<file path="config.mk">
export PLATFORM = ihp-sg13g2
export DESIGN_NAME = me_sad_engine
export DESIGN_NICKNAME = d
export VERILOG_FILES = /design/src/rtl/me_pkg.sv /design/src/rtl/me_sad_pe.sv /design/src/rtl/me_sad_engine.sv
export SDC_FILE = /design/constraint.sdc
export NUM_CORES = 1
export LEC_CHECK = 0
export ABC_AREA = 1
export BUFFER_PORTS_ARGS = -buffer_cell sg13g2_buf_1
export CORE_MARGIN = 22
export CORE_UTILIZATION = 45
export CTS_BUF_LIST = sg13g2_buf_16
export CTS_CLUSTER_SIZE = 5
export DETAILED_ROUTE_END_ITERATION = 8
export GPL_ROUTABILITY_DRIVEN = 0
export RECOVER_POWER = 100
export SLEW_MARGIN = 20
export SYNTH_ARGS = -nofsm -noshare
export SYNTH_HDL_FRONTEND = slang
export SYNTH_HIERARCHICAL = 1
export SYNTH_SLANG_ARGS = --single-unit
</file>
<file path="constraint.sdc">
create_clock -name i_clk -period 3.45 [get_ports i_clk]
set_input_delay 0 -clock i_clk [delete_from_list [all_inputs] [get_ports i_clk]]
set_output_delay 0 -clock i_clk [all_outputs]
set_load 0.05 [all_outputs]
</file>
<file path="src/rtl/me_pkg.sv">
// Shared types and width helpers for the full-search SAD motion-estimation engine.
package me_pkg;

  typedef enum logic [2:0] {
    IDLE,
    ACCUM,
    FLUSH,
    CMP,
    DONE
  } state_e;

  function automatic int sad_w(input int pix_w, input int blk);
    return pix_w + 2 * $clog2(blk);
  endfunction

  function automatic int sr_w(input int blk, input int ny);
    return $clog2(blk + ny - 1);
  endfunction

endpackage

</file>
<file path="src/rtl/me_sad_pe.sv">
// One processing element: registered accumulator of |ref - srch| for a single
// horizontal candidate offset.
module me_sad_pe #(
  parameter int PIX_W = 8,
  parameter int SAD_W = 16
) (
  input  logic             i_clk,
  input  logic             i_rst_n,
  input  logic             i_clr,
  input  logic             i_en,
  input  logic [PIX_W-1:0] i_ref,
  input  logic [PIX_W-1:0] i_srch,
  output logic [SAD_W-1:0] o_acc
);

  logic [PIX_W-1:0] diff;
  logic [SAD_W-1:0] acc_d;
  logic [SAD_W-1:0] acc_q;

  always_comb begin
    // NOTE: every always_comb output gets a default first, so no path can
    // leave it unassigned and infer a latch.
    acc_d = acc_q;
    diff  = (i_ref >= i_srch) ? (i_ref - i_srch) : (i_srch - i_ref);
    if (i_clr) begin
      acc_d = '0;
    end else if (i_en) begin
      acc_d = acc_q + SAD_W'(diff);
    end
  end

  // NOTE: sequential state uses non-blocking assignments only; blocking here
  // would make the result depend on process evaluation order.
  always_ff @(posedge i_clk or negedge i_rst_n) begin
    if (!i_rst_n) begin
      acc_q <= '0;
    end else begin
      acc_q <= acc_d;
    end
  end

  assign o_acc = acc_q;

endmodule

</file>
<file path="src/rtl/me_sad_engine.sv">
// Full-search block-matching SAD engine: NPE parallel PEs, one vertical offset per pass.
// Optional early pass termination is built when ME_EARLY_TERM_EN is defined.
module me_sad_engine
  import me_pkg::*;
#(
  parameter int PIX_W = 8,
  parameter int BLK   = 16,
  parameter int NPE   = 16,
  parameter int NY    = 16,
  parameter int MV_W  = 8
) (
  input  logic                          i_clk,
  input  logic                          i_rst_n,
  input  logic                          i_start,
  output logic                          o_busy,
  output logic [$clog2(BLK)-1:0]        o_r_row,
  output logic [$clog2(BLK)-1:0]        o_r_col,
  input  logic [PIX_W-1:0]              i_ref_pix,
  output logic [sr_w(BLK, NY)-1:0]      o_s_row,
  output logic [$clog2(BLK)-1:0]        o_s_col,
  input  logic [NPE*PIX_W-1:0]          i_search_win,
  output logic                          o_valid,
  input  logic                          i_ready,
  output logic [sad_w(PIX_W, BLK)-1:0]  o_best_sad,
  output logic signed [MV_W-1:0]        o_mv_x,
  output logic signed [MV_W-1:0]        o_mv_y
);

  localparam int LB    = $clog2(BLK);
  localparam int SAD_W = sad_w(PIX_W, BLK);
  localparam int SR_W  = sr_w(BLK, NY);
  localparam int NPIX  = BLK * BLK;
  localparam int CNT_W = $clog2((NPIX > NPE) ? NPIX : NPE);
  localparam int PE_W  = $clog2(NPE);
  localparam int DY_W  = $clog2(NY);

  localparam logic [CNT_W-1:0] LAST_PIX = CNT_W'(NPIX - 1);
  localparam logic [CNT_W-1:0] LAST_PE  = CNT_W'(NPE - 1);
  localparam logic [DY_W-1:0]  LAST_DY  = DY_W'(NY - 1);

  state_e                  state_d, state_q;
  logic [CNT_W-1:0]        cnt_d, cnt_q;
  logic [DY_W-1:0]         dy_d, dy_q;
  logic [SAD_W-1:0]        best_d, best_q;
  logic                    best_valid_d, best_valid_q;
  logic signed [MV_W-1:0]  mv_x_d, mv_x_q;
  logic signed [MV_W-1:0]  mv_y_d, mv_y_q;
  logic                    valid_d, valid_q;

  logic [SAD_W-1:0]        acc [NPE];
  logic [SAD_W-1:0]        cur_acc;
  logic [PE_W-1:0]         k_sel;
  logic                    pe_clr;
  logic                    pe_en;
  logic                    pass_end;
  logic                    abort;

  for (genvar k = 0; k < NPE; k++) begin : g_pe
    me_sad_pe #(
      .PIX_W (PIX_W),
      .SAD_W (SAD_W)
    ) u_pe (
      .i_clk  (i_clk),
      .i_rst_n(i_rst_n),
      .i_clr  (pe_clr),
      .i_en   (pe_en),
      .i_ref  (i_ref_pix),
      .i_srch (i_search_win[k*PIX_W +: PIX_W]),
      .o_acc  (acc[k])
    );
  end

`ifdef ME_EARLY_TERM_EN
  // A pass can no longer win once every partial sum already reaches the best;
  // partial sums only grow, so aborting never changes the result.
  always_comb begin
    abort = (state_q == ACCUM) && (cnt_q >= CNT_W'(2)) && best_valid_q;
    for (int k = 0; k < NPE; k++) begin
      if (acc[k] < best_q) abort = 1'b0;
    end
  end
`else
  assign abort = 1'b0;
`endif

  assign k_sel   = cnt_q[PE_W-1:0];
  assign cur_acc = acc[k_sel];

  always_comb begin
    state_d      = state_q;
    cnt_d        = cnt_q;
    dy_d         = dy_q;
    best_d       = best_q;
    best_valid_d = best_valid_q;
    mv_x_d       = mv_x_q;
    mv_y_d       = mv_y_q;
    valid_d      = valid_q;
    pe_clr       = 1'b0;
    pe_en        = 1'b0;
    pass_end     = 1'b0;

    unique case (state_q)
      IDLE: begin
        if (i_start) begin
          pe_clr       = 1'b1;
          cnt_d        = '0;
          dy_d         = '0;
          best_d       = '1;
          best_valid_d = 1'b0;
          state_d      = ACCUM;
        end
      end
      ACCUM: begin
        // Pixel j-1 arrives during cycle j, so cycle 0 has nothing to add.
        pe_en = (cnt_q != '0);
        if (abort) begin
          pass_end = 1'b1;
        end else if (cnt_q == LAST_PIX) begin
          cnt_d   = '0;
          state_d = FLUSH;
        end else begin
          cnt_d = cnt_q + 1'b1;
        end
      end
      FLUSH: begin
        pe_en   = 1'b1;
        cnt_d   = '0;
        state_d = CMP;
      end
      CMP: begin
        // Strict less-than keeps the earliest candidate on ties.
        if (cur_acc < best_q) begin
          best_d       = cur_acc;
          best_valid_d = 1'b1;
          mv_x_d       = MV_W'(int'(k_sel) - NPE / 2);
          mv_y_d       = MV_W'(int'(dy_q) - NY / 2);
        end
        if (cnt_q == LAST_PE) begin
          pass_end = 1'b1;
        end else begin
          cnt_d = cnt_q + 1'b1;
        end
      end
      DONE: begin
        if (i_ready) begin
          valid_d = 1'b0;
          state_d = IDLE;
        end
      end
      default: state_d = IDLE;
    endcase

    if (pass_end) begin
      pe_clr = 1'b1;
      cnt_d  = '0;
      if (dy_q == LAST_DY) begin
        valid_d = 1'b1;
        state_d = DONE;
      end else begin
        dy_d    = dy_q + 1'b1;
        state_d = ACCUM;
      end
    end
  end

  always_ff @(posedge i_clk or negedge i_rst_n) begin
    if (!i_rst_n) begin
      state_q      <= IDLE;
      cnt_q        <= '0;
      dy_q         <= '0;
      best_q       <= '1;
      best_valid_q <= 1'b0;
      mv_x_q       <= '0;
      mv_y_q       <= '0;
      valid_q      <= 1'b0;
    end else begin
      state_q      <= state_d;
      cnt_q        <= cnt_d;
      dy_q         <= dy_d;
      best_q       <= best_d;
      best_valid_q <= best_valid_d;
      mv_x_q       <= mv_x_d;
      mv_y_q       <= mv_y_d;
      valid_q      <= valid_d;
    end
  end

  logic in_accum;
  logic result_ok;

  assign in_accum  = (state_q == ACCUM);
  assign result_ok = valid_q & best_valid_q;

  assign o_busy     = (state_q != IDLE);
  assign o_r_row    = in_accum ? cnt_q[2*LB-1:LB] : '0;
  assign o_r_col    = in_accum ? cnt_q[LB-1:0]    : '0;
  assign o_s_col    = in_accum ? cnt_q[LB-1:0]    : '0;
  assign o_s_row    = in_accum ? (SR_W'(dy_q) + SR_W'(cnt_q[2*LB-1:LB])) : '0;
  assign o_valid    = valid_q;
  assign o_best_sad = result_ok ? best_q : '0;
  assign o_mv_x     = result_ok ? mv_x_q : '0;
  assign o_mv_y     = result_ok ? mv_y_q : '0;

endmodule

</file>
<file path="ihp-sg13g2_excerpts/config.mk">
# Some lines of ihp-sg13g2/config.mk
# A value set with ?= is a default, which the design's own settings replace.
export DONT_USE_CELLS += \
sg13g2_lgcp_1 \
sg13g2_sighold \
sg13g2_slgcp_1 \
sg13g2_dfrbp_2
export CORE_MARGIN ?= 17.5
export PLACE_DENSITY ?= 0.65
export MIN_ROUTING_LAYER    ?= Metal2
export MAX_ROUTING_LAYER    ?= Metal5
</file>
<file path="ihp-sg13g2_excerpts/tech.lef">
# Some lines of ihp-sg13g2/lef/sg13g2_tech.lef
LAYER Metal2
  TYPE ROUTING ;
  DIRECTION VERTICAL ;
  PITCH 0.48 ;
  WIDTH 0.20 ;
END Metal2
LAYER Metal3
  TYPE ROUTING ;
  DIRECTION HORIZONTAL ;
  PITCH 0.42 ;
  WIDTH 0.20 ;
END Metal3
LAYER Metal4
  TYPE ROUTING ;
  DIRECTION VERTICAL ;
  PITCH 0.48 ;
  WIDTH 0.20 ;
END Metal4
LAYER Metal5
  TYPE ROUTING ;
  DIRECTION HORIZONTAL ;
  PITCH 0.42 ;
  WIDTH 0.20 ;
END Metal5
# Some lines of ihp-sg13g2/lef/sg13g2_stdcell.lef
SITE CoreSite
  CLASS CORE ;
  SIZE 0.48 BY 3.78 ;
END CoreSite
</file>
<file path="ihp-sg13g2_excerpts/setRC.tcl">
# Some lines of ihp-sg13g2/setRC.tcl
# kohm/um and pF/um, for estimates until the routed wires are extracted.
set_layer_rc -layer Metal2 -resistance 2.53519E-03 -capacitance 1.69121E-04
set_layer_rc -layer Metal3 -resistance 1.54329E-03 -capacitance 1.82832E-04
set_layer_rc -layer Metal4 -resistance 6.31424E-04 -capacitance 1.66454E-04
set_layer_rc -layer Metal5 -resistance 6.84051E-04 -capacitance 8.57431E-05
set_wire_rc -signal -resistance 2.07259E-03 -capacitance 1.73072E-04
set_wire_rc -clock -resistance 2.48603E-03 -capacitance 1.44812E-04
</file>
<file path="ihp-sg13g2_excerpts/cells.lib">
/* Parts of the Liberty data used for synthesis and timing (excerpt, values as in the source).
   Cells: for some kinds of gate, the type with the most instances after synthesis of the first run.
   It also covers part of the worst setup path after synthesis of the first run. Delay tables are
   given for some arcs of that path. Other cells, attributes and tables are omitted. */
/* ihp-sg13g2/lib/sg13g2_stdcell_typ_1p20V_25C.lib */
library (sg13g2_stdcell_typ_1p20V_25C) {
  delay_model : table_lookup;
  capacitive_load_unit (1,pf);
  leakage_power_unit : "1pW";
  time_unit : "1ns";
  voltage_unit : "1V";
  input_threshold_pct_fall : 50;
  input_threshold_pct_rise : 50;
  nom_temperature : 25;
  nom_voltage : 1.2;
  output_threshold_pct_fall : 50;
  output_threshold_pct_rise : 50;
  slew_lower_threshold_pct_fall : 20;
  slew_lower_threshold_pct_rise : 20;
  slew_upper_threshold_pct_fall : 80;
  slew_upper_threshold_pct_rise : 80;
  operating_conditions (sg13g2_stdcell_typ_1p20V_25C) {
    process : 1;
    temperature : 25;
    voltage : 1.2;
  }
  lu_table_template (TIMING_DELAY_7x7ds1) {
    variable_1 : input_net_transition;
    variable_2 : total_output_net_capacitance;
  }
  cell (sg13g2_a21oi_1) {
    area : 9.072;
    cell_leakage_power : 114.477;
    pin (Y) {
      direction : "output";
      function : "!((A1*A2)+B1)";
    }
    pin (A1) {
      direction : "input";
      capacitance : 0.00301392;
    }
    pin (A2) {
      direction : "input";
      capacitance : 0.00304949;
    }
    pin (B1) {
      direction : "input";
      capacitance : 0.00287829;
    }
  }
  cell (sg13g2_buf_4) {
    area : 14.5152;
    pin (X) {
      direction : "output";
      function : "A";
      timing () {
        related_pin : "A";
        timing_sense : positive_unate;
        timing_type : combinational;
        cell_fall (TIMING_DELAY_7x7ds1) {
          index_1 ("0.0186, 0.0966, 0.174, 0.3294, 0.6408, 1.263, 2.5074");
          index_2 ("0.001, 0.0936, 0.156, 0.2592, 0.432, 0.72, 1.2");
          values ( \
            "0.0624446, 0.126646, 0.162059, 0.219971, 0.3164, 0.47678, 0.744084", \
            "0.0998451, 0.165055, 0.200625, 0.258456, 0.354944, 0.515315, 0.782426", \
            "0.124525, 0.191821, 0.227359, 0.285247, 0.381483, 0.541902, 0.809068", \
            "0.159644, 0.231784, 0.267445, 0.325087, 0.421314, 0.581694, 0.848629", \
            "0.206049, 0.287523, 0.324136, 0.381138, 0.476863, 0.636349, 0.903047", \
            "0.260422, 0.356317, 0.393672, 0.451581, 0.546171, 0.704788, 0.970741", \
            "0.316414, 0.433542, 0.476436, 0.536923, 0.632485, 0.792146, 1.05667" \
          );
        }
      }
    }
    pin (A) {
      direction : "input";
      capacitance : 0.00370215;
    }
  }
  cell (sg13g2_inv_1) {
    area : 5.4432;
    cell_leakage_power : 63.0032;
    pin (Y) {
      direction : "output";
      function : "!(A)";
      timing () {
        related_pin : "A";
        timing_sense : negative_unate;
        timing_type : combinational;
        cell_rise (TIMING_DELAY_7x7ds1) {
          index_1 ("0.0186, 0.0966, 0.174, 0.3294, 0.6408, 1.263, 2.5074");
          index_2 ("0.001, 0.0234, 0.039, 0.0648, 0.108, 0.18, 0.3");
          values ( \
            "0.0205647, 0.0848969, 0.128137, 0.199515, 0.318905, 0.518173, 0.849492", \
            "0.0398334, 0.127379, 0.172342, 0.243951, 0.363448, 0.563548, 0.894211", \
            "0.0494593, 0.16103, 0.211237, 0.285953, 0.405855, 0.604919, 0.93662", \
            "0.06145, 0.213087, 0.276414, 0.363301, 0.491278, 0.693125, 1.02497", \
            "0.0755205, 0.288689, 0.374069, 0.487653, 0.64212, 0.86334, 1.20383", \
            "0.0904964, 0.386189, 0.508826, 0.663145, 0.869187, 1.1435, 1.52963", \
            "0.103076, 0.507299, 0.680755, 0.904929, 1.19043, 1.56201, 2.05537" \
          );
        }
      }
    }
    pin (A) {
      direction : "input";
      capacitance : 0.00286745;
    }
  }
  cell (sg13g2_nand2_1) {
    area : 7.2576;
    cell_leakage_power : 81.2456;
    pin (Y) {
      direction : "output";
      function : "!(A*B)";
    }
    pin (A) {
      direction : "input";
      capacitance : 0.00288593;
    }
    pin (B) {
      direction : "input";
      capacitance : 0.00297812;
    }
  }
  cell (sg13g2_nand2b_2) {
    area : 14.5152;
    pin (Y) {
      direction : "output";
      function : "!(!A_N*B)";
      timing () {
        related_pin : "B";
        timing_sense : negative_unate;
        timing_type : combinational;
        cell_rise (TIMING_DELAY_7x7ds1) {
          index_1 ("0.0186, 0.0966, 0.174, 0.3294, 0.6408, 1.263, 2.5074");
          index_2 ("0.001, 0.0468, 0.078, 0.1296, 0.216, 0.36, 0.6");
          values ( \
            "0.0202435, 0.0865096, 0.129812, 0.201265, 0.320846, 0.520404, 0.852267", \
            "0.0386663, 0.129232, 0.174052, 0.245891, 0.36561, 0.564777, 0.897035", \
            "0.0476274, 0.162803, 0.213004, 0.287592, 0.407751, 0.60722, 0.939566", \
            "0.0583071, 0.215122, 0.278341, 0.36516, 0.493253, 0.695358, 1.02753", \
            "0.0696699, 0.29076, 0.37596, 0.489502, 0.644076, 0.865425, 1.2064", \
            "0.0788589, 0.387043, 0.50979, 0.664964, 0.869806, 1.14435, 1.532", \
            "0.0788599, 0.503476, 0.67855, 0.903463, 1.19085, 1.56368, 2.05773" \
          );
        }
      }
    }
    pin (A_N) {
      direction : "input";
      capacitance : 0.00219968;
    }
    pin (B) {
      direction : "input";
      capacitance : 0.00561566;
    }
  }
  cell (sg13g2_nor2_1) {
    area : 7.2576;
    cell_leakage_power : 82.9235;
    pin (Y) {
      direction : "output";
      function : "!(A+B)";
    }
    pin (A) {
      direction : "input";
      capacitance : 0.00304068;
    }
    pin (B) {
      direction : "input";
      capacitance : 0.00291906;
    }
  }
  cell (sg13g2_o21ai_1) {
    area : 9.072;
    cell_leakage_power : 126.64;
    pin (Y) {
      direction : "output";
      function : "!((A1+A2)*B1)";
    }
    pin (A1) {
      direction : "input";
      capacitance : 0.00337155;
    }
    pin (A2) {
      direction : "input";
      capacitance : 0.0033406;
    }
    pin (B1) {
      direction : "input";
      capacitance : 0.00320963;
    }
  }
}
</file>
======== Yosys cells after proc, flatten, opt, wreduce, memory -nomap -nowiden ========
Cells that the tools add are included.
word-level totals
  register bits after elaboration ......... 305
  bits of input ports ..................... 140
cells by class
  equal/unequal tests ..................... 14
  order comparisons ....................... 18
  mux-type cells .......................... 88
  reductions and logical operators ........ 10
  add/subtract/negate cells ............... 53
  bitwise logic cells ..................... 2
operators with widths
  kind                                                                count
  16-bit 2-to-1 mux                                                   37
  16-bit by 8-bit adder with 16-bit output                            16
  8-bit subtractor                                                    32
  8-bit 2-to-1 mux                                                    22
  8-bit greater-or-equal comparator                                   16
  16-bit binary-select mux with 4-bit select                          1
  16-bit case mux with 2 select lines                                 1
  8-bit case mux with 4 select lines                                  1
  4-bit 2-to-1 mux                                                    6
  16-bit less-than comparator                                         1
  3-bit 2-to-1 mux                                                    5
  3-bit case mux with 5 select lines                                  1
  1-bit 2-to-1 mux                                                    11
  4-bit by 4-bit subtractor with 5-bit output, second input constant  2
  3-bit inequality test, second input constant                        3
  8-bit by 1-bit adder with 8-bit output, second input constant       1
  8-bit by 4-bit == test with 1-bit output, second input constant     1
  8-bit == test, second input constant                                1
  8-bit nonzero test                                                  1
  3-bit by 2-bit == test with 1-bit output, second input constant     2
  2-bit inequality test, second input constant                        3
  3-bit AND reduction                                                 2
  4-bit by 4-bit adder with 5-bit output                              1
  5-bit greater-or-equal comparator, second input constant            1
  other kinds (15)                                                    17

======== Depth between registers and ports, before layout ========
Gate-level depths: netlist of the first run.
  depth in word-level cells ............... 7
  depth in mapped cells ................... 28

======== By module ========
Netlist of the first run, hierarchy kept.
by module, submodules not included
  module         instances  cells an instance  sequential area each (sq um)  area each (sq um)
  me_sad_pe      16         226                783.8                         2587.3
  me_sad_engine  1          843                2008.5                        9691.1

======== Least setup slack after synthesis of the first run ========
OpenSTA, ideal clock, no wires.
  path kind ............................... register to register
  from .................................... register cnt_q[2]
  to ...................................... register g_pe[15].u_pe.acc_q[15]
  data required time ...................... 3.331 ns
  setup slack ............................. 0.494 ns
  setup time .............................. 0.119 ns
  clock period less this slack ............ 2.956 ns
  cell stages (with the launch flop) ...... 14
  data arrival time ....................... 2.837 ns
  cell sequence ........................... dfrbpq_1 > inv_4 > buf_4 > nand2_2 > buf_2 > nor3_1 > a21oi_1 > nor2_1 > inv_1 > nand4_1 > nor3_2 > nand2_2 > nand2b_2 > nor2b_2
RTL lines
  element                              RTL line              RTL
  start, declared                      me_sad_engine.sv:42   logic [CNT_W-1:0] cnt_d, cnt_q;
  start signal, assigned               me_sad_engine.sv:178  cnt_q <= cnt_d;
  8-bit nonzero test                   me_sad_engine.sv:115  pe_en = (cnt_q != '0);
  1-bit case mux with 2 select lines   me_sad_engine.sv:102  unique case (state_q)
  via pe_en                            me_sad_engine.sv:54   logic pe_en;
  2-bit nonzero test (no source line)  n/a
  end signal, assigned                 me_sad_pe.sv:36       acc_q <= '0;
  end signal, assigned                 me_sad_pe.sv:38       acc_q <= acc_d;
  end, declared                        me_sad_pe.sv:18       logic [SAD_W-1:0] acc_q;
The timed path passes the listed nets, and every way through them passes these cells.
A chain may end at the register's enable or synchronous reset.

======== Worst setup path after layout of the first run ========
  from .................................... register cnt_q[0]
  to ...................................... register g_pe[6].u_pe.acc_q[15]
on the way
  longest elaborated chain between the ends .. 5
ends and longest elaborated chain
  element                                                         RTL line              RTL
  8-bit by 4-bit == test with 1-bit output (*)                    me_sad_engine.sv:138  if (cnt_q == LAST_PE) begin
  1-bit 2-to-1 mux (*)                                            me_sad_engine.sv:138
  1-bit 2-to-1 mux (*)                                            n/a
  1-bit 2-to-1 mux (*)                                            me_sad_engine.sv:153  if (pass_end) begin
  via pe_clr                                                      me_sad_engine.sv:53   logic pe_clr;
  16-bit 2-to-1 mux / 2-bit nonzero test (equally long branches)  n/a
  end signal, assigned                                            me_sad_pe.sv:36
  end signal, assigned                                            me_sad_pe.sv:38
  end, declared                                                   me_sad_pe.sv:18
Mark *: on every way through the listed nets, which the timed path passes. The rest lies on a longest branch.

======== The excerpt's cells in the synthesized netlist of the first run ========
instances and area
  cell type                      count  area (sq um)
  nand2_1                        699    5073.1
  inv_1                          586    3189.7
  nor2_1                         492    3570.7
  o21ai_1                        456    4136.8
  a21oi_1                        317    2875.8
  nand2b_2                       19     275.8
  buf_4                          5      72.6
  types not in the excerpt (29)  1885   31893.9
  all cells                      4459   51088.4

======== Worst setup path after synthesis of the first run, arc by arc ========
OpenSTA, ideal clock, no wires.
launch
  path kind ............................... register to register
  launch clock arrival .................... 0.0000 ns
arc by arc
  cell type  timing arc  transitions  input transition (ns)  fanout  load (pF)  arc delay (ns)  arrival at the output (ns)
  dfrbpq_1   CLK->Q      rise->rise   0.0000                 2       0.0288     0.2273          0.2273
  inv_4      A->Y        rise->fall   0.1246                 3       0.0148     0.0490          0.2764
  buf_4      A->X        fall->fall   0.0344                 10      0.0367     0.0949          0.3712
  nand2_2    A->Y        fall->rise   0.0428                 8       0.0233     0.0621          0.4334
  buf_2      A->X        rise->rise   0.0650                 10      0.0295     0.1224          0.5557
  nor3_1     A->Y        rise->fall   0.0714                 1       0.0030     0.0545          0.6103
  a21oi_1    A1->Y       fall->rise   0.0354                 64      0.1969     1.1860          1.7962
  nor2_1     B->Y        rise->fall   1.6196                 4       0.0113     0.2559          2.0521
  inv_1      A->Y        fall->rise   0.2532                 7       0.0238     0.1891          2.2412
  nand4_1    C->Y        rise->fall   0.1500                 5       0.0158     0.2413          2.4825
  nor3_2     C->Y        fall->rise   0.2105                 4       0.0146     0.1594          2.6419
  nand2_2    A->Y        rise->fall   0.1508                 2       0.0084     0.0791          2.7210
  nand2b_2   B->Y        fall->rise   0.0591                 1       0.0027     0.0328          2.7538
  nor2b_2    B_N->Y      rise->rise   0.0249                 1       0.0014     0.0828          2.8367
at the end point
  data arrival time ....................... 2.8367 ns
  data required time ...................... 3.3312 ns
  setup slack ............................. 0.4945 ns

==> results of run 1 <==
==> worst min-delay path, delay by kind of cell <==
kind | cells | cell delay (ps)
simple gates | 1 | 80
compound gates | 2 | 170
buf+inv | 1 | 70
==> layout make-up <==
cell class / count / area [sq um]
fillers: 6957 / 55900
multi-input cells: 3409 / 30900
flip-flops and latches: 297 / 14500
repair buffers: 419 / 3170
clock inverters: 1 / 10.9
clock buffers: 81 / 3670
inverters: 653 / 3690
==> logic make-up after synthesis <==
kind of cell / synth area share
and+or+nand+nor: 0.410
AOI/OAI and AO/OA: 0.161
buffers and inverters: 0.106
DFF: 0.285
xor gates and xnor gates: 0.0330
muxes: 0.00497
==> cells in the final DEF (no fill, tap or decap), drive strengths merged, types with 32 or more instances in the layout <==
cell type  instances
a21o              42
inv              654
nand3            327
xor2              35
nand3b            32
nand2b           197
nand4             34
nor2b            142
nand2           1001
a21oi            319
o21ai            456
a22oi             39
nor2             542
nor3              94
xnor2             81
buf              492
dfrbpq           297
==> registers in the layout (all words and copies together), names as in the netlist <==
signal,cells
g_pe.u_pe/o_acc,256
best_q,16
cnt_q,8
dy_q,4
mv_x_q,4
mv_y_q,4
state_q,3
best_valid_q,1
o_valid,1
==> layer usage <==
layer | vias to the layer above | track usage
Metal1 | 15400 | -
Metal2 | 12800 | 0.234
Metal3 | 457 | 0.177
Metal4 | 5 | 0.000234
Metal5 | - | 0
==> path summary, 6_finish.rpt <==
kind / startpoint / end / slack, ps / cells past startpoint
max: cnt_q[0]$_DFFE_PN0P_ / g_pe[6].u_pe/o_acc[15]$_DFFE_PN0P_ / 340 / 15
min: i_search_win[8] / g_pe[1].u_pe/o_acc[0]$_DFFE_PN0P_ / 70 / 4
max reg2reg: cnt_q[0]$_DFFE_PN0P_ / g_pe[6].u_pe/o_acc[15]$_DFFE_PN0P_ / 340 / 15
min reg2reg: mv_y_q[2]$_DFFE_PN0P_ / mv_y_q[2]$_DFFE_PN0P_ / 280 / 2
max in group asynchronous: i_rst_n / g_pe[6].u_pe/o_acc[2]$_DFFE_PN0P_ / 2300 / 6
min in group asynchronous: i_rst_n / best_q[10]$_DFFE_PN1P_ / 90 / 1
==> timing repair <==
action                                  in CTS  in global routing
endpoints found under the setup margin       0                  0
endpoints found under the hold margin        9                  0
hold buffers                                 8                  0
==> power by group <==
group / internal, mW / switching (mW)
Sequential: 5.93 / 0.421
Combinational: 2.41 / 4.87
Clock: 3.40 / 1.34
==> through the flow <==
step                std cells  cell area (sq um)  setup slack, ps  power (mW)  hold WS (ps)
floorplan                4459              51100              494        12.0          97.0
global placement         4770              52400              450        13.5           265
detailed placement       4770              52400              349        13.6           256
CTS                      4860              56200              484        18.4          7.06
global route             4860              56000             62.4        19.5          49.2
finish                   4860              56000              342        18.4          66.8
==> impl.org, run 1 <==
** Synth
- Yosys instantiated no cell more often than sg13g2_nand2_1.
- Average cell area after synthesis :: about 11 sq um
- Portion of synthesized cell area occupied by the leading cell type :: 0.285
- Net count after synthesis :: ~4600
- The most used flip-flop cell after synthesis is sg13g2_dfrbpq_1.
- Mapped cell area :: ~0.05 sq mm
- Top cells by instance count after synthesis :: sg13g2_nand2_1 (699), sg13g2_inv_1 (586), sg13g2_nor2_1 (492), sg13g2_o21ai_1 (456), sg13g2_nand3_1 (327)
- Top cells by area, synth :: sg13g2_dfrbpq_1 (28%), sg13g2_nand2_1 (9.9%), sg13g2_o21ai_1 (8.1%), sg13g2_nor2_1 (7.0%), sg13g2_nand2_2 (6.4%)
- Of the synthesized area, sequential elements account for 0.285.
- After synthesis, the netlist uses 36 different library cells.
- After synthesis the netlist holds a flip-flop and latch count of 297.
- Cell count after synthesis :: 4459
- During synthesis, Yosys emitted a total of 19 warnings.
- Of all cell types, the one taking the most synthesized area is sg13g2_dfrbpq_1.

** Worst setup path
- The cell that appears most often on the critical path is sg13g2_inv_1.
- Setup crit end kind :: flop
- For this run, the slowest stage of the critical path takes between 300 and 400 ps.
- Data on the critical path arrives at its endpoint at approximately 3300 ps.
- Largest driver fanout on the critical path :: 8
- By startpoint and endpoint, the worst setup path is classified as flop to flop.
- STA classifies the critical path startpoint as a flop.
- The slowest stage of the critical path belongs to the cell sg13g2_dfrbpq_1.
- In this design, the largest share of critical-path delay is due to simple AND/OR/NAND/NOR gates.
- At the worst endpoint, the required time is ~3600 ps.
- Together, buffers and inverters on the worst path number 5.
- Critical path, cell by cell :: nand2_1 -> nor3_1 -> inv_1 -> nor3_2 -> inv_1 -> nand2_1 -> buf_1 -> buf_2 -> nor2_1 -> inv_1 -> nand4_1 -> nor3_2 -> nand2_2 -> nand2b_2 -> nor2b_2

** Placement
- After legalization and detailed placement, the total HPWL measured 94800 microns.
- Count of input and output buffers :: 190

** Drt
- Count of unresolved DRC violations after routing :: 0
- Vias per cell :: 5.90
- Detailed router's first-iteration violation count :: about 1300
- Wire segments on Metal3 add up to 54800 microns in the final route.
- The first detailed-routing pass ran for 5 iterations.
- In the final routing, the length of wire on Metal2 measures approximately 57000 microns.
- Detailed routing inserted a total of 28700 vias.
- After detailed routing, the average wire length per cell comes to roughly 24 microns.
- Final antenna-violating net count :: 0
- Metal4 routed WL :: around 2700 microns
- The final layout contains routed wiring with a total length of around 110000 microns.
- Routed signal wires occupy layers up through Metal5.

** Power
- For this design the static power due to leakage is around 3700 nW.
- The worst-case IR drop observed on VDD is roughly 0.014 V.
- Pwr per Cell Area :: roughly 330 mW/mm^2

** Timing
- For this run, the top clock speed supported by timing is 322 MHz.
- Setup violations remaining at the end of the flow were counted as 0.
- The number of max-fanout violations in the final report is 1.
- Period Utilization, post-route :: 0.901
- Setup skew after layout :: 11.6 ps
- The count of endpoints failing hold in the final timing report came to 0.
- Unrepaired setup endpoints after global routing :: false
- At the pin with the least slew margin, the transition time is roughly 460 ps.
- The routed design could run at a clock period as short as a little over 3000 ps.
- The max-slew violation total from the final report came to 0.
- Setup Total Neg Slack :: 0 ps
- Headroom to the max-slew limit :: 0.815

** Final layout
- From synthesis to final layout, the design area changed by 9.66%.
- Of the cells placed in the final design, the portion with a size suffix greater than 1 is 0.113.
- For this run, the post-layout net count is roughly 5000.
- Once layout is complete, the utilization of the core stands at 0.501.
- The number of antenna diodes in the final layout is 0.

** Clock tree
- Number of sinks driven by the clock tree :: between 200 and 300
- CTS placed an instance of sg13g2_buf_16 at the clock tree root.
- In this run, post-CTS repair resized a total of 0 instances.
- Clock H-tree levels :: 4
- Clock-pin slew was measured on the worst setup and hold paths at about 20 ps.
- Buffers added to address setup during post-CTS repair amount to 0.
- TritonCTS created 77 clock buffers.
- Deepest clock path buffer count :: 3
- Clock tree from TritonCTS :: done
- Clock latency on the worst-skew pair :: approximately 320 ps

** GRT
- The total overflow left after global routing is 0.
- For this run, the total global-route usage over all layers was measured as 0.102.
- Entering global routing, the biggest net connects 17 pins.
- The number of global-route vias before repair was around 28000.
- Global-route wire length before repair :: roughly 180000 microns
- Initial antenna violation count :: 1

** Die
- Core Rows :: 88
- From bottom edge to top edge, the die measures between 300 and 400 microns.
- Width of the die :: about 380 microns
- Top-level I/O count :: 191
- Area enclosed by the die boundary :: between 0.1 and 0.15 sq mm
- Well Taps :: 0
- Initial Util :: 0.456
- The core region is approximately 0.11 sq mm.

** Run
- Max-cap violations in this run came to 0.

** Run status
- Status :: finished, violations left
- The checks that failed: fanout limit.

** Min path
- In this run the worst hold path is classified as input pin to flop.
No activity file was read; power rests on OpenSTA's default activity.
==> inputs of run 2 (changes only) <==
Settings changed: REMOVE_ABC_BUFFERS set to 1.
==> run 2 against run 1 <==
Against the previous run:
- the run still ends with fanout limit unresolved
- maximum frequency down 0.65%
- critical path type unchanged
- core utilization about the same
- combinational power about the same
- setup slack worse by 20 ps
- global-route usage up 0.086 points
- clock power about the same
- non-clock buffer count down 10
- wire length up 1.0%
- worst hold slack worse by 13 ps
- via count up 0.16%
==> impl.org, run 2 (synthesis gave the netlist of run 1 again) <==
** Run status
- Status :: finished, violations left
- Violations in the final reports :: fanout limit

** Power
- Switching power share of the total :: 0.360
- Overall power consumption after layout is estimated at about 18 mW.
- For this design the ratio of total power to cell area is 328 mW/mm^2.
- The share of total power dissipated in the clock network is 0.259.
- The internal portion of the total power is approximately 12 mW.
- For this design the static power due to leakage is between 3000 and 4000 nW.
- Worst VDD drop :: around 0.016 V
- Of the total power, registers draw 0.345.
- The analysis attributes to net switching a power of between 6 and 7 mW.
- The share of total power dissipated in combinational logic is 0.396.

** Min path
- For hold timing, the worst endpoint is g_pe[4].u_pe/o_acc[0]$_DFFE_PN0P_.
- Worst hold path startpoint :: i_search_win[32]
- The path class of the tightest hold or removal check is input pin to flop.
- Number of cells on the worst hold path :: 4

** Final layout
- Most frequent cells in the layout :: sg13g2_nand2_1 (720), sg13g2_inv_1 (586), sg13g2_nor2_1 (492)
- The register with the most flip-flops in the layout has ~260 of them.
- Final-layout fill cell count :: about 7000
- With fillers left out, the area of the finished cells amounts to 0.0560 sq mm.
- In the final design database the tool counted ~5000 nets.
- The library cell used most frequently in the layout, excluding fill and tap cells, is sg13g2_nand2_1.
- Of the cells placed in the final design, the portion with a size suffix greater than 1 is 0.119.
- The repair_antennas step left the layout with diodes totalling 0.
- From synthesis to final layout, the design area changed by 9.70%.

** Worst setup path
- The endpoint identified for the worst register-to-register timing path is g_pe[6].u_pe/o_acc[15]$_DFFE_PN0P_.
- The critical path is of the flop to flop type.
- STA classifies the critical path startpoint as a flop.
- The worst setup path is captured at a flop.
- For flop-to-flop paths, the worst setup slack is around 320 ps.
- Arrival time of data at the critical path endpoint :: 3320 ps
- Measured in cells, the most critical reg-to-reg path has a length of 16.
- Of all nets on the critical path, the largest fanout is 8.
- Data on the critical path is required at its endpoint by between 3000 and 4000 ps.
- The worst register-to-register path begins at cnt_q[0]$_DFFE_PN0P_.

** Clock tree
- Deepest clock path buffer count :: 3
- The H-tree was split into 4 levels.
- TritonCTS built the clock tree.
- Clock latency on the worst-skew pair, taken at its later pin, is ~310 ps.
- Number of buffers added by the clock tree synthesis step :: just under 80
- Setup fix buffers added after clock tree synthesis :: 0
- The tree built by TritonCTS fans out to between 200 and 300 sinks.
- Clock tree synthesis selected as its root buffer the cell sg13g2_buf_16.
- Clock-pin slew of the registers on the worst-case setup and hold paths :: 20 ps

** GRT
- Overflow left after global routing :: 0
- Global-route total usage across every layer :: 0.102
- Entering global routing, the biggest net connects 17 pins.
- The first global-routing pass estimated between 150000 and 200000 microns of wire.
- Initial antenna violation count :: 0
- Vias in the first global route :: 28500

** Placement
- Dpl cell area :: 0.0525 sq mm
- Final HPWL from detailed placement :: 95700 microns
- Count of input and output buffers :: 190
- Before CTS, the worst setup slack after placement is a little over 400 ps.

** Die
- Core Rows :: just under 90
- Well Taps :: 0
- In this run the count of I/O pins placed on the die edge is 191.
- For this configuration, the core starts out at a cell density of 0.456.
- Area enclosed by the die boundary :: around 0.15 sq mm
- Width of the die :: 381 microns
- Die H :: 381 microns
- Placeable core region :: between 0.1 and 0.15 sq mm

** Drt
- Pre-antenna DRT Iters :: 5
- Via count :: approximately 29000
- Detailed router's first-iteration violation count :: ~1300
- Count of unresolved DRC violations after routing :: 0
- Average detailed-routed wire length per instance :: around 24 microns
- Once detail routing completed, the nets flagged for antenna violations numbered 0.
- After detailed routing, the total wire length is between 100000 and 150000 microns.
- Vias per cell :: 5.92

** Timing
- The number of max-fanout violations in the final report is 1.
- Derived from the worst setup path, the maximum achievable clock frequency is about 320 MHz.
- Across all setup checks in the final design, the least slack found is 321 ps.
- Clock period minus worst slack :: roughly 3100 ps
- Final hold analysis gives a worst-case slack of about 54 ps.
- Setup violations remaining at the end of the flow were counted as 0.
- Slew of the pin with the lowest slew margin :: ~500 ps
- Hold Fails Final Rpt :: 0
- The max-slew violation total from the final report was 0.
- Clock skew on the completed layout was measured at 7.00 ps.
- Headroom to the max-slew limit :: 0.799
- Period Utilization, post-route :: 0.907
- Unrepaired setup endpoints after global routing :: false

** Run
- Number of maximum-capacitance violations :: 0
[run 2: power groups by stage]
| stage | combinational (mW) | sequential (mW) | clock (mW) |
|---|---|---|---|
| 2_1_floorplan | 5.16 | 6.30 | 0 |
| 4_1_cts | 7.26 | 6.36 | 4.77 |
| 3_5_place_dp | 7.22 | 6.39 | 0 |
| 3_3_place_gp | 7.14 | 6.39 | 0 |
| 5_1_grt | 8.17 | 6.43 | 4.92 |
| 6_report | 7.27 | 6.35 | 4.76 |
[run 2: through the flow]
| stage | TNS, ps | util | cells |
|---|---|---|---|
| floorplan | -149760 | - | 4359 |
| global placement | 0 | 0.469 | 4765 |
| detailed placement | 0 | 0.469 | 4765 |
| CTS | 0 | 0.502 | 4850 |
| global route | 0 | 0.501 | 4850 |
| finish | 0 | 0.501 | 4850 |
[run 2: how the worst max path moves through the flow]
stage	start	endpoint	slack, ps
2_1_floorplan	cnt_q[2]$_DFFE_PN0P_	g_pe[0].u_pe/o_acc[13]$_DFFE_PN0P_	-640
3_3_place_gp	i_ref_pix[2]	g_pe[3].u_pe/o_acc[15]$_DFFE_PN0P_	450
3_5_place_dp	i_ref_pix[2]	g_pe[3].u_pe/o_acc[15]$_DFFE_PN0P_	400
4_1_cts	cnt_q[0]$_DFFE_PN0P_	g_pe[6].u_pe/o_acc[15]$_DFFE_PN0P_	510
5_1_grt	state_q[0]$_DFFE_PN0P_	g_pe[9].u_pe/o_acc[15]$_DFFE_PN0P_	70
6_report	cnt_q[0]$_DFFE_PN0P_	g_pe[6].u_pe/o_acc[15]$_DFFE_PN0P_	320
[run 2: what timing repair did]
item                      in CTS  in global routing
hold buffers                   3                  0
resized for setup              0                  0
hold endpoints to repair       4                  0
[run 2: critical path: stages, from the launching register on]
cell and delay (ps):
sg13g2_dfrbpq_1 350, sg13g2_inv_8 90, sg13g2_buf_1 170, sg13g2_nand2_1 280
sg13g2_buf_1 260, sg13g2_nor3_1 90, sg13g2_a21oi_1 80, sg13g2_buf_1 170
sg13g2_buf_1 280, sg13g2_buf_2 200, sg13g2_nor2_1 90, sg13g2_inv_1 160
sg13g2_nand4_1 350, sg13g2_nor3_2 200, sg13g2_nand2_1 120, sg13g2_nand2b_2 40
sg13g2_nor2b_2 90
[run 2: layout make-up]
| cell class | instances | area (sq um) | share of cell area |
|---|---|---|---|
| Clock buffer | 81 | 3670 | 0.0656 |
| Clock inverter | 1 | 10.9 | 0.000194 |
| Inverter | 653 | 3690 | 0.0659 |
| Multi-Input combinational cell | 3409 | 31000 | 0.553 |
| Sequential cell | 297 | 14500 | 0.260 |
| Timing Repair Buffer | 409 | 3150 | 0.0562 |
[run 2: metal layers]
metal | wire length, microns | GRT usage | vias up
Metal2 | 56100 | 0.234 | 12900
Metal3 | 55400 | 0.179 | 522
Metal4 | 3900 | 0.00214 | 4
Metal1 | - | - | 15300
Metal5 | 58 | 0 | -
